**config.mk**
```make
export PLATFORM = asap7
export DESIGN_NAME = panda_risc_v_test_monitor
export DESIGN_NICKNAME = d
export VERILOG_FILES = /design/src/rtl/panda_risc_v_test_monitor.sv
export SDC_FILE = /design/constraint.sdc
export NUM_CORES = 1
export LEC_CHECK = 0
export BUFFER_PORTS_ARGS = -buffer_cell BUFx2_ASAP7_75t_R
export CAP_MARGIN = 20
export CORE_UTILIZATION = 30
export CORNER = BC
export CTS_CLUSTER_DIAMETER = 20
export DETAILED_ROUTE_END_ITERATION = 8
export MAX_ROUTING_LAYER = M5
export PLACE_DENSITY = 0.46
export SLEW_MARGIN = 10
export SYNTH_ARGS = -nofsm -noshare
export SYNTH_HDL_FRONTEND = slang
export SYNTH_SLANG_ARGS = --single-unit
```
**constraint.sdc**
```tcl
# times in ps, capacitances in fF
create_clock -name clk -period 400 [get_ports clk]
set_input_delay 20 -clock clk [delete_from_list [all_inputs] [get_ports clk]]
set_output_delay 20 -clock clk [all_outputs]
set_load 2 [all_outputs]
```
**src/rtl/panda_risc_v_test_monitor.sv**
```systemverilog
// Pass/fail monitor for panda_risc_v self-checking test programs.
// Snoops GPR writes (and optionally tohost stores) and reports sticky status.
module panda_risc_v_test_monitor #(
    parameter int unsigned DONE_REG_ID      = 26,
    parameter int unsigned RESULT_REG_ID    = 27,
    parameter int unsigned TESTNUM_REG_ID   = 3,
    parameter int unsigned SETTLE_CYCLES    = 10,
    parameter int unsigned TIMEOUT_CYCLES   = 1000000,
    parameter string       EN_TOHOST        = "false",
    parameter logic [31:0] TOHOST_ADDR      = 32'h0000_1000,
    parameter int unsigned simulation_delay = 1
) (
    input  logic        clk,
    input  logic        rst,
    input  logic        en,
    input  logic        reg_wen,
    input  logic [4:0]  reg_waddr,
    input  logic [31:0] reg_wdata,
    input  logic        dbus_wen,
    input  logic [31:0] dbus_addr,
    input  logic [31:0] dbus_wdata,
    output logic        test_done,
    output logic        test_pass,
    output logic        test_fail,
    output logic        test_timeout,
    output logic [31:0] fail_testnum,
    output logic [31:0] cycle_cnt,
    output logic [1:0]  mon_state
);

    localparam logic [4:0]  DONE_ID    = 5'(DONE_REG_ID);
    localparam logic [4:0]  RES_ID     = 5'(RESULT_REG_ID);
    localparam logic [4:0]  TN_ID      = 5'(TESTNUM_REG_ID);
    localparam logic [31:0] SETTLE_LIM = 32'(SETTLE_CYCLES);
    localparam logic [31:0] TO_LIM     = 32'(TIMEOUT_CYCLES) - 32'd1;
    localparam bit          WD_ON      = (TIMEOUT_CYCLES != 0);
    localparam bit          TH_ON      = (EN_TOHOST == "true");

    typedef enum logic [1:0] {
        IDLE   = 2'd0,
        RUN    = 2'd1,
        SETTLE = 2'd2,
        DONE   = 2'd3
    } state_t;

    state_t      state_q, state_d;
    logic [31:0] cyc_q, cyc_d;
    logic [31:0] settle_q, settle_d;
    logic [31:0] res_q, res_d;
    logic [31:0] tn_q, tn_d;
    logic [31:0] ftn_q, ftn_d;
    logic        th_q, th_d;
    logic        done_q, done_d;
    logic        pass_q, pass_d;
    logic        fail_q, fail_d;
    logic        to_q, to_d;

    logic        wr_res, wr_tn, ev_reg, ev_th, wd_hit;
    logic [31:0] cyc_inc;

    always_comb begin
        wr_res  = reg_wen && (reg_waddr != 5'd0) && (reg_waddr == RES_ID);
        wr_tn   = reg_wen && (reg_waddr != 5'd0) && (reg_waddr == TN_ID);
        ev_reg  = reg_wen && (reg_waddr == DONE_ID) && (reg_wdata == 32'd1);
        ev_th   = TH_ON && dbus_wen && (dbus_addr == TOHOST_ADDR)
                  && (dbus_wdata != 32'd0);
        wd_hit  = WD_ON && (cyc_q == TO_LIM);
        cyc_inc = (cyc_q == 32'hFFFF_FFFF) ? cyc_q : cyc_q + 32'd1;

        state_d  = state_q;
        cyc_d    = cyc_q;
        settle_d = settle_q;
        res_d    = res_q;
        tn_d     = tn_q;
        ftn_d    = ftn_q;
        th_d     = th_q;
        done_d   = done_q;
        pass_d   = pass_q;
        fail_d   = fail_q;
        to_d     = to_q;

        if (!en || state_q == IDLE) begin
            state_d  = en ? RUN : IDLE;
            cyc_d    = '0;
            settle_d = '0;
            res_d    = '0;
            tn_d     = '0;
            ftn_d    = '0;
            th_d     = 1'b0;
            done_d   = 1'b0;
            pass_d   = 1'b0;
            fail_d   = 1'b0;
            to_d     = 1'b0;
        end else begin
            unique case (state_q)
                RUN: begin
                    if (wr_res) res_d = reg_wdata;
                    if (wr_tn)  tn_d  = reg_wdata;
                    cyc_d = cyc_inc;
                    // tohost outranks the done register on the same edge
                    if (ev_th) begin
                        res_d = {31'd0, dbus_wdata == 32'd1};
                        tn_d  = dbus_wdata >> 1;
                        th_d  = 1'b1;
                    end
                    if (ev_th || ev_reg) begin
                        state_d  = SETTLE;
                        settle_d = '0;
                    end else if (wd_hit) begin
                        state_d = DONE;
                        cyc_d   = cyc_q;
                        done_d  = 1'b1;
                        fail_d  = 1'b1;
                        to_d    = 1'b1;
                        pass_d  = 1'b0;
                        ftn_d   = tn_q;
                    end
                end
                SETTLE: begin
                    if (!th_q && wr_res) res_d = reg_wdata;
                    if (!th_q && wr_tn)  tn_d  = reg_wdata;
                    cyc_d = cyc_inc;
                    if (settle_q == SETTLE_LIM) begin
                        state_d = DONE;
                        done_d  = 1'b1;
                        pass_d  = (res_q == 32'd1);
                        fail_d  = (res_q != 32'd1);
                        ftn_d   = (res_q != 32'd1) ? tn_q : 32'd0;
                    end else if (wd_hit) begin
                        state_d = DONE;
                        cyc_d   = cyc_q;
                        done_d  = 1'b1;
                        fail_d  = 1'b1;
                        to_d    = 1'b1;
                        pass_d  = 1'b0;
                        ftn_d   = tn_q;
                    end else begin
                        settle_d = settle_q + 32'd1;
                    end
                end
                default: ;
            endcase
        end
    end

    always_ff @(posedge clk or posedge rst) begin
        if (rst) begin
            state_q  <= IDLE;
            cyc_q    <= '0;
            settle_q <= '0;
            res_q    <= '0;
            tn_q     <= '0;
            ftn_q    <= '0;
            th_q     <= 1'b0;
            done_q   <= 1'b0;
            pass_q   <= 1'b0;
            fail_q   <= 1'b0;
            to_q     <= 1'b0;
        end else begin
            state_q  <= state_d;
            cyc_q    <= cyc_d;
            settle_q <= settle_d;
            res_q    <= res_d;
            tn_q     <= tn_d;
            ftn_q    <= ftn_d;
            th_q     <= th_d;
            done_q   <= done_d;
            pass_q   <= pass_d;
            fail_q   <= fail_d;
            to_q     <= to_d;
        end
    end

    assign test_done    = done_q;
    assign test_pass    = pass_q;
    assign test_fail    = fail_q;
    assign test_timeout = to_q;
    assign fail_testnum = ftn_q;
    assign cycle_cnt    = cyc_q;
    assign mon_state    = state_q;

endmodule

```
==> impl_metrics.py, run 1 <==
metrics = {
    "status": {
        "status": "completed",
    },
    "critical_path": {
        "r2r_start": "cycle_cnt[11]",
        "cp_max_fo": 11,
        "worst-endpoint-arrival_ps": 368,
        "path_class": "reg2reg",
        "start_kind": "flip-flop",
        "r2r_setup_slack_ps": 80,
        "cpMostUsedCell": "AND4x1",
        "reg2regPathDepth": 7,
        "crit_path_end_kind": "flip-flop",
        "rr_endpoint": "fail_testnum[20]",
        "slowest_stage": "OR4x1",
        "path_buf_inv": 0,
        "crit_family": "simple AND/OR/NAND/NOR gates",
        "cp_cell_sequence": "AND4x1 > AND5x1 > AND4x1 > AND3x1 > NOR2x1 > OR4x1 > OAI22x1",
        "cp.required_ps": 448,
        "max_stage_delay_ps": 68,
    },
    "logic_synthesis": {
        "ys_seq_area_frac": 0.489,
        "synth.distinct_cells": 34,
        "synthCells": 887,
        "synth-compound-area-share": 0.210,
        "synth_comb_area_leader": "simple AND/OR/NAND/NOR gates",
        "async_flop_share": 1.00,
        "synth-seq-cells": 166,
        "synth-xor-area-share": 0.0137,
        "yosys_most_used_dff": "DFFASRHQNx1",
        "synth-simple-area-share": 0.214,
        "syn_area_um2": 129,
        "synth_fa_ha_area_frac": 0,
        "ys_warn_count": 1,
        "syn_area_per_cell_um2": 0.145,
    },
    "timing": {
        "tns_ps": 0,
        "max_freq_ghz": 3.12,
        "min_period_over_period": 0.801,
        "max_slew_margin": 0.400,
        "hold_viol_final": 0,
        "clock_skew_ps": 6.01,
        "setup_viol": 0,
        "layout_min_cycle_time_ps": 320,
        "worst_pin_slew_ps": 192,
        "grt_setup_unrepaired": "no",
        "drv_slew": 0,
        "setup_ws_ps": 79.8,
    },
    "global_routing": {
        "grt_usage": 0.103,
        "grt_max_degree": 97,
        "grt_pass1_vias": 8857,
        "gr-total-overflow": 0,
        "grt_pass1_wl_mm": 5.06,
        "grtUsagem2": 0.187,
        "use_m3": 0.160,
        "top_usage_layer": "M2",
        "use_m4": 0.0187,
    },
    "die": {
        "coreArea_um2": 424,
        "start_util": 0.303,
        "ios": 176,
        "die_w_um": 22.7,
        "fp.dieH_um": 22.7,
        "die_area_um2": 516,
        "row_count": 76,
    },
    "route": {
        "drt_wl_total_mm": 3.36,
        "vias": 9991,
        "via_per_inst": 7.20,
        "ant_nets": 0,
        "wl_m3_mm": 1.66,
        "wl_m4_um": 215,
        "drc": 0,
        "wl_m2_mm": 1.40,
        "initialDrtViolationCount": 208,
        "drtPass1Iterations": 4,
        "wire_per_inst_um": 2.42,
    },
    "pwr": {
        "internal-power_mw": 0.674,
        "p_comb_frac": 0.111,
        "switchingPower_mw": 0.385,
        "p_total_mw": 1.06,
        "clock_power_share": 0.544,
        "power_density_nw_per_um2": 6660,
        "swShare": 0.364,
        "peakVddDrop_v": 0.00341,
        "p_leak_nw": 75.5,
        "power.share.sequential": 0.345,
    },
    "worst_hold_path": {
        "hold_class": "in2reg",
        "min_path_cells": 4,
        "min_from": "reg_wdata[22]",
        "min_to": "tn_q[22]",
    },
    "finish": {
        "syn_to_final_growth_pct": 23.4,
        "seqCellArea_um2": 62.9,
        "multiInputGateArea_um2": 56.4,
        "layout-drive-gt1-share": 0.312,
        "fin_nets": 1329,
        "fillCellCount": 2169,
        "diodes": 0,
        "final_cell_mix": "BUFx2 (199), DFFASRHQNx1 (166), TIEHIx1 (166)",
        "final_common_cell": "BUFx2",
        "stdcell_count": 1388,
    },
    "cts": {
        "numCtsBuffers": 17,
        "cts-root-buf": "BUFx4",
        "clk_pin_slew_worst_paths_ps": 15,
        "clock_latency_ps": 67,
        "clk_path_buf_depth": 2,
        "clock_sinks": 166,
        "cts.htree.levels": 4,
        "cts_tree": "done",
    },
    "placed_design": {
        "place_inst": 1267,
        "gp_congestion": 0.584,
        "dpl_worst_slack_ps": 87.4,
        "portBuffers": 110,
        "place_hpwl_mm": 2.26,
    },
    "job": {
        "maxCapViolations": 0,
    },
}
==> tightest hold or removal path: stages <==
cell and delay (ps):
BUFx2 10, BUFx2 14, BUFx2 15, OA211x2 22
==> cell usage after synthesis (2+ instances only) <==
cell type | instances | area share
AND3x1 | 55 | 0.037
OR5x1 | 16 | 0.014
OA211x2 | 67 | 0.061
OR4x1 | 26 | 0.021
NOR3x1 | 3 | 0.0037
BUFx2 | 51 | 0.029
OAI22x1 | 6 | 0.0068
OR2x2 | 22 | 0.015
AND5x1 | 12 | 0.011
NAND3x1 | 3 | 0.0037
AND4x1 | 25 | 0.020
BUFx6f | 2 | 0.0023
DFFASRHQNx1 | 166 | 0.49
OAI21x1 | 49 | 0.044
AOI21x1 | 25 | 0.023
AOI211x1 | 2 | 0.0027
INVx1 | 115 | 0.039
AO21x1 | 64 | 0.043
OA21x2 | 23 | 0.018
NOR2x1 | 10 | 0.0068
AND2x2 | 16 | 0.011
AOI22x1 | 3 | 0.0034
NAND2x1 | 44 | 0.030
OR3x1 | 59 | 0.040
XNOR2x2 | 10 | 0.012
BUFx3 | 4 | 0.0027
AO32x1 | 2 | 0.0018
==> per-layer routing <==
layer / share of wire / vias to the layer above
M1: - / 3648
M2: 0.42 / 5797
M3: 0.49 / 467
M4: 0.064 / 79
M5: 0.026 / 0
M6: 0 / 0
M7: 0 / -
==> registers in the layout, indices dropped and copies added (netlist names) <==
| signal | cells |
|---|---|
| test_fail | 1 |
| tn_q | 32 |
| cycle_cnt | 32 |
| test_timeout | 1 |
| res_q | 32 |
| mon_state | 2 |
| fail_testnum | 32 |
| settle_q | 32 |
| test_pass | 1 |
| test_done | 1 |
==> power by group through the flow <==
stage | Sequential, mW | Combinational [mW] | Clock (mW)
finish | 0.365 | 0.118 | 0.576
global route | 0.365 | 0.125 | 0.603
CTS | 0.366 | 0.117 | 0.586
detailed placement | 0.375 | 0.100 | 0
global placement | 0.375 | 0.100 | 0
floorplan | 0.374 | 0.0782 | 0
==> repair_timing <==
action / 4_1_cts / 5_1_grt
hold buffers: 81 / 8
setup buffers: 0 / 0
hold endpoints to repair: 121 / 9
resized for setup: 0 / 0
endpoints found under the setup margin: 0 / 0
==> metrics by stage <==
stage          instance area (µm²)  hold slack (ps)  utilization
2_1_floorplan                  136             30.5            -
3_3_place_gp                   145             39.2        0.342
3_5_place_dp                   145             39.3        0.342
4_1_cts                        158           0.0372        0.373
5_1_grt                        159            0.546        0.374
6_report                       159             3.86        0.374
==> logic make-up after synthesis <==
family	count (synthesis)
simple gates	292
compound gates	245
buf+inv	172
flops	166
xor+xnor	11
other cells	1
==> worst max-delay path by stage <==
stage,startpoint,end,slack [ps],depth (start not counted)
after floorplan,rst,cycle_cnt[0],68,1
after global placement,cycle_cnt[11],fail_testnum[19],90,7
after detailed placement,cycle_cnt[11],fail_testnum[20],87,7
after CTS,cycle_cnt[11],fail_testnum[20],83,7
after global routing,cycle_cnt[11],fail_testnum[19],70,7
final,cycle_cnt[11],fail_testnum[20],80,7
==> final cells by class <==
cell class	count	share of cell area
clock buffer	17	0.0212
timing repair buffer	209	0.0986
multi-input combinational	548	0.355
tie	166	0.0457
clock inverter	15	0.0238
sequential	166	0.396
tap	152	0.0279
inverter	115	0.0318
Note: power is estimated with default switching activity, not from simulation.
==> inputs of run 2 (changes only) <==
- clock period: 400 -> 300 ps (I/O delays scaled with it)
==> run 2 against run 1 <==
Net effect:
- utilization rose by 1.1 points
- critical endpoint is now cycle_cnt[22]
- largest power group unchanged
- final cell count rose by 5.8%
- non-clock buffer count up 81
- clock-buffer cell count is 3 higher
==> impl_metrics.py, run 2 (synthesis results as in run 1) <==
metrics = {
    "status": {
        "status": "completed",
    },
    "die": {
        "coreArea_um2": 424,
        "die_area_um2": 516,
        "die_w_um": 22.7,
        "ios": 176,
        "row_count": 76,
        "start_util": 0.303,
        "fp.dieH_um": 22.7,
    },
    "route": {
        "via_per_inst": 6.91,
        "initialDrtViolationCount": 237,
        "drt_wl_total_mm": 3.45,
        "wire_per_inst_um": 2.35,
        "drtPass1Iterations": 4,
        "ant_nets": 0,
        "drc": 0,
        "vias": 10200,
    },
    "worst_hold_path": {
        "min_path_cells": 5,
        "hold_class": "in2reg",
        "min_from": "reg_wdata[10]",
        "min_to": "res_q[10]",
    },
    "timing": {
        "clock_skew_ps": 4.60,
        "tns_ps": 0,
        "layout_min_cycle_time_ps": 280,
        "setup_viol": 0,
        "max_slew_margin": 0.635,
        "hold_viol_final": 0,
        "grt_setup_unrepaired": "no",
        "drv_slew": 0,
        "worst_pin_slew_ps": 117,
        "min_period_over_period": 0.934,
        "max_freq_ghz": 3.57,
    },
    "finish": {
        "layout-drive-gt1-share": 0.355,
        "syn_to_final_growth_pct": 27.0,
        "multiInputGateArea_um2": 56.4,
        "seqCellArea_um2": 62.9,
        "fillCellCount": 2196,
        "diodes": 0,
        "final_common_cell": "BUFx2",
        "final_cell_mix": "BUFx2 (244), DFFASRHQNx1 (166), TIEHIx1 (166)",
        "post-route-util": 0.385,
        "fin_nets": 1410,
    },
    "critical_path": {
        "worst-endpoint-arrival_ps": 329,
        "reg2regPathDepth": 7,
        "crit_path_end_kind": "flip-flop",
        "cp_cell_sequence": "OR3x1 > OR4x1 > AO221x1 > OR2x2 > OR4x1 > XNOR2x2 > AND2x2",
        "r2r_start": "cycle_cnt[0]",
        "cp_max_fo": 7,
        "max_stage_delay_ps": 48,
        "slowest_stage": "DFFASRHQNx1",
        "start_kind": "flip-flop",
        "cp.required_ps": 349,
        "r2r_setup_slack_ps": 20,
        "path_class": "reg2reg",
        "cpMostUsedCell": "OR4x1",
        "rr_endpoint": "cycle_cnt[22]",
    },
    "cts": {
        "cts_resized": 0,
        "clock_latency_ps": 65,
        "cts.htree.levels": 4,
        "cts-root-buf": "BUFx4",
        "clk_pin_slew_worst_paths_ps": 13,
        "numCtsBuffers": 17,
        "clk_path_buf_depth": 2,
        "cts_tree": "done",
        "clock_sinks": 166,
    },
    "pwr": {
        "peakVddDrop_v": 0.00327,
        "power_density_nw_per_um2": 8580,
        "p_total_mw": 1.40,
        "p_leak_nw": 82.8,
    },
    "global_routing": {
        "grtUsagem2": 0.196,
        "grt_pass1_vias": 9236,
        "grt_max_degree": 57,
        "gr-total-overflow": 0,
        "grt_usage": 0.106,
        "use_m3": 0.167,
        "grt_pass1_wl_mm": 5.26,
        "use_m4": 0.0206,
        "top_usage_layer": "M2",
    },
    "job": {
        "maxCapViolations": 0,
    },
    "placed_design": {
        "portBuffers": 110,
        "gp_congestion": 0.597,
        "place_hpwl_mm": 2.37,
    },
}
[run 2: cell types whose count changed in the layout (fill, tap and decap cells not counted), sizes merged]
cell / delta
BUF: +84
CKINVDC: -9
INV: +6
[run 2: where the power goes]
group          switching [mW]  leakage [nW]  internal, mW
logic                   0.105          61.6        0.0670
registers             0.00692          16.7         0.480
clock network           0.362          4.50         0.383
total                   0.474          82.8         0.930
[run 2: stage by stage]
| stage | hold WS (ps) | cell area, µm² | std cells | setup WS (ps) |
|---|---|---|---|---|
| finish | 4.84 | 164 | 1469 | 19.7 |
| global route | 0.233 | 164 | 1469 | 11.2 |
| global placement | 36.4 | 149 | 1304 | 24.3 |
| floorplan | 25.5 | 136 | 1052 | 20.6 |
| detailed placement | 35.0 | 149 | 1304 | 22.9 |
| CTS | 0.0121 | 163 | 1466 | 20.0 |
[run 2: how the worst max path moves through the flow]
stage / cells past startpoint / endpoint / from / slack, ps
floorplan: 7 / settle_q[30] / settle_q[2] / 21
global placement: 7 / cycle_cnt[22] / cycle_cnt[0] / 24
detailed placement: 7 / cycle_cnt[22] / cycle_cnt[0] / 23
CTS: 7 / cycle_cnt[22] / cycle_cnt[0] / 20
global route: 7 / cycle_cnt[22] / cycle_cnt[0] / 11
finish: 7 / cycle_cnt[22] / cycle_cnt[0] / 20
[run 2: cell type report]
| class | count | share of cell area |
|---|---|---|
| flip-flops and latches | 166 | 0.385 |
| repair buffers | 290 | 0.136 |
| well taps | 152 | 0.0271 |
| multi-input cells | 548 | 0.345 |
| inverters | 115 | 0.0309 |
| tie cells | 166 | 0.0444 |
| clock inverters | 12 | 0.00820 |
| clock buffers | 20 | 0.0235 |
[run 2: worst max-delay path: cells and delay by family, from the launching register on]
family	cells	cell delay [ps]
AO/OA/AOI/OAI	1	38
XOR/XNOR	1	23
AND/OR/NAND/NOR	5	154
flip-flops	1	48
[run 2: repair_timing]
action	4_1_cts	5_1_grt
hold buffers	130	3
setup buffers	0	0
hold endpoints to repair	102	5
[run 2: layer usage]
layer  wire (µm)  share of wire
M2          1440           0.42
M3          1740           0.50
M4           200          0.058
M5            70          0.020
M6             0              0
M7             0              0
==> inputs of run 3 (changes only) <==
- BUFFER_PORTS_ARGS: -buffer_cell BUFx2_ASAP7_75t_R -> unset
- DONT_BUFFER_PORTS: unset -> 1
- GPL_ROUTABILITY_DRIVEN: unset -> 0
- PLACE_DENSITY: 0.46 -> 0.42
==> run 3 against run 2 <==
Net effect:
- sequential share of layout area is 1.2 points higher
- non-clock buffer count is 74 lower
- wire length rose by 3.8%
- critical path depth shrank 1
- setup slack lost 9.8 ps
- utilization is 1.1 points lower
- register-to-register slack got worse by 9.8 ps
- maximum frequency decreased by 3.4%
- first-iteration DRC count down 15%
- combinational power is 5% lower
- clock-buffer cell count grew 2
- critical path type unchanged
- largest power group unchanged
- highest routed layer unchanged
==> impl_metrics.py, run 3 (synthesis results as in run 1) <==
metrics = {
    "global_routing": {
        "grtUsagem2": 0.195,
        "use_m3": 0.173,
        "gr-total-overflow": 0,
        "grt_max_degree": 54,
        "grt_pass1_wl_mm": 5.37,
        "top_usage_layer": "M2",
        "grt_usage": 0.111,
        "use_m4": 0.0254,
        "grt_pass1_vias": 9079,
    },
    "pwr": {
        "p_total_mw": 1.42,
        "peakVddDrop_v": 0.00564,
        "power_density_nw_per_um2": 8960,
        "p_leak_nw": 78.5,
    },
    "timing": {
        "max_slew_margin": 0.625,
        "drv_slew": 0,
        "min_period_over_period": 0.967,
        "max_freq_ghz": 3.45,
        "layout_min_cycle_time_ps": 290,
        "grt_setup_unrepaired": "no",
        "setup_viol": 0,
        "clock_skew_ps": 4.73,
        "worst_pin_slew_ps": 120,
        "tns_ps": 0,
        "hold_viol_final": 0,
    },
    "finish": {
        "final_cell_mix": "BUFx2 (172), DFFASRHQNx1 (166), TIEHIx1 (166)",
        "syn_to_final_growth_pct": 23.3,
        "multiInputGateArea_um2": 56.4,
        "final_common_cell": "BUFx2",
        "fin_area_um2": 159,
        "layout-drive-gt1-share": 0.316,
        "seqCellArea_um2": 62.9,
        "diodes": 0,
        "fin_nets": 1336,
        "fillCellCount": 2187,
    },
    "route": {
        "drtPass1Iterations": 4,
        "ant_nets": 0,
        "wire_per_inst_um": 2.57,
        "drc": 0,
        "vias": 10100,
        "drt_wl_total_mm": 3.58,
        "initialDrtViolationCount": 202,
        "via_per_inst": 7.21,
    },
    "die": {
        "coreArea_um2": 424,
        "row_count": 76,
        "die_area_um2": 516,
        "ios": 176,
        "fp.dieH_um": 22.7,
        "die_w_um": 22.7,
        "start_util": 0.303,
    },
    "worst_hold_path": {
        "hold_class": "in2async",
    },
    "critical_path": {
        "reg2regPathDepth": 6,
        "path_class": "reg2reg",
        "crit_family": "simple AND/OR/NAND/NOR gates",
        "worst-endpoint-arrival_ps": 339,
        "start_kind": "flip-flop",
        "cp_cell_sequence": "OR5x1 > OR5x1 > OR5x2 > OR5x1 > OAI21x1 > AND3x1",
        "max_stage_delay_ps": 61,
        "slowest_stage": "OR5x2",
        "path_buf_inv": 0,
        "cpMostUsedCell": "OR5x1",
        "rr_endpoint": "settle_q[31]",
        "crit_path_end_kind": "flip-flop",
        "r2r_start": "settle_q[11]",
        "cp.required_ps": 349,
        "cp_max_fo": 16,
        "r2r_setup_slack_ps": 10,
    },
    "placed_design": {
        "dpl_cell_area_um2": 141,
        "portBuffers": 0,
        "place_hpwl_mm": 2.38,
    },
    "cts": {
        "cts.htree.levels": 4,
        "cts-root-buf": "BUFx4",
        "clock_latency_ps": 66,
        "clk_pin_slew_worst_paths_ps": 14,
        "clock_sinks": 166,
        "numCtsBuffers": 17,
        "clk_path_buf_depth": 2,
        "cts_tree": "done",
        "cts_resized": 0,
    },
    "job": {
        "maxCapViolations": 0,
    },
    "status": {
        "status": "completed",
    },
}
[run 3: tightest hold or removal path, cell delays in order]
cell and delay [ps]:
BUFx2 10, BUFx2 12, BUFx2 13, INVx3 9, BUFx6f 28
[run 3: area by class of cell]
| cell class | count | area share |
|---|---|---|
| flip-flops and latches | 166 | 0.396 |
| multi-input cells | 548 | 0.355 |
| repair buffers | 216 | 0.107 |
| tie cells | 166 | 0.0457 |
| inverters | 115 | 0.0319 |
| well taps | 152 | 0.0279 |
| clock buffers | 22 | 0.0262 |
| clock inverters | 10 | 0.0103 |
[run 3: how the worst max path moves through the flow]
stage / from / end / slack, ps / cells after the start
after global routing: settle_q[11] / settle_q[31] / 2 / 6
final: settle_q[11] / settle_q[31] / 10 / 6
after CTS: settle_q[11] / settle_q[31] / 13 / 6
after floorplan: settle_q[2] / settle_q[30] / 21 / 7
after detailed placement: settle_q[11] / settle_q[31] / 18 / 6
after global placement: settle_q[11] / settle_q[31] / 17 / 6
[run 3: layer usage]
metal | vias up | wire [µm]
M7 | - | 0
M6 | 0 | 0
M5 | 0 | 118
M4 | 86 | 240
M3 | 384 | 1780
M2 | 5920 | 1440
M1 | 3662 | -
[run 3: through the flow]
stage	instances	hold WS [ps]	setup WS [ps]	util
after floorplan	1052	25.5	20.6	-
final	1395	3.49	9.90	0.374
after CTS	1395	1.79	12.9	0.374
after detailed placement	1193	24.9	18.2	0.331
after global routing	1395	1.88	2.35	0.374
after global placement	1193	25.3	17.3	0.331
[run 3: report_power, final]
part / internal (mW) / leakage (nW) / switching, mW
logic: 0.0631 / 57.1 / 0.100
registers: 0.480 / 16.7 / 0.00697
clock network: 0.408 / 4.70 / 0.365
total: 0.951 / 78.5 / 0.472
[run 3: what timing repair did]
action / in CTS / in global routing
hold buffers: 170 / 0
setup buffers: 0 / 0
hold endpoints to repair: 118 / 0
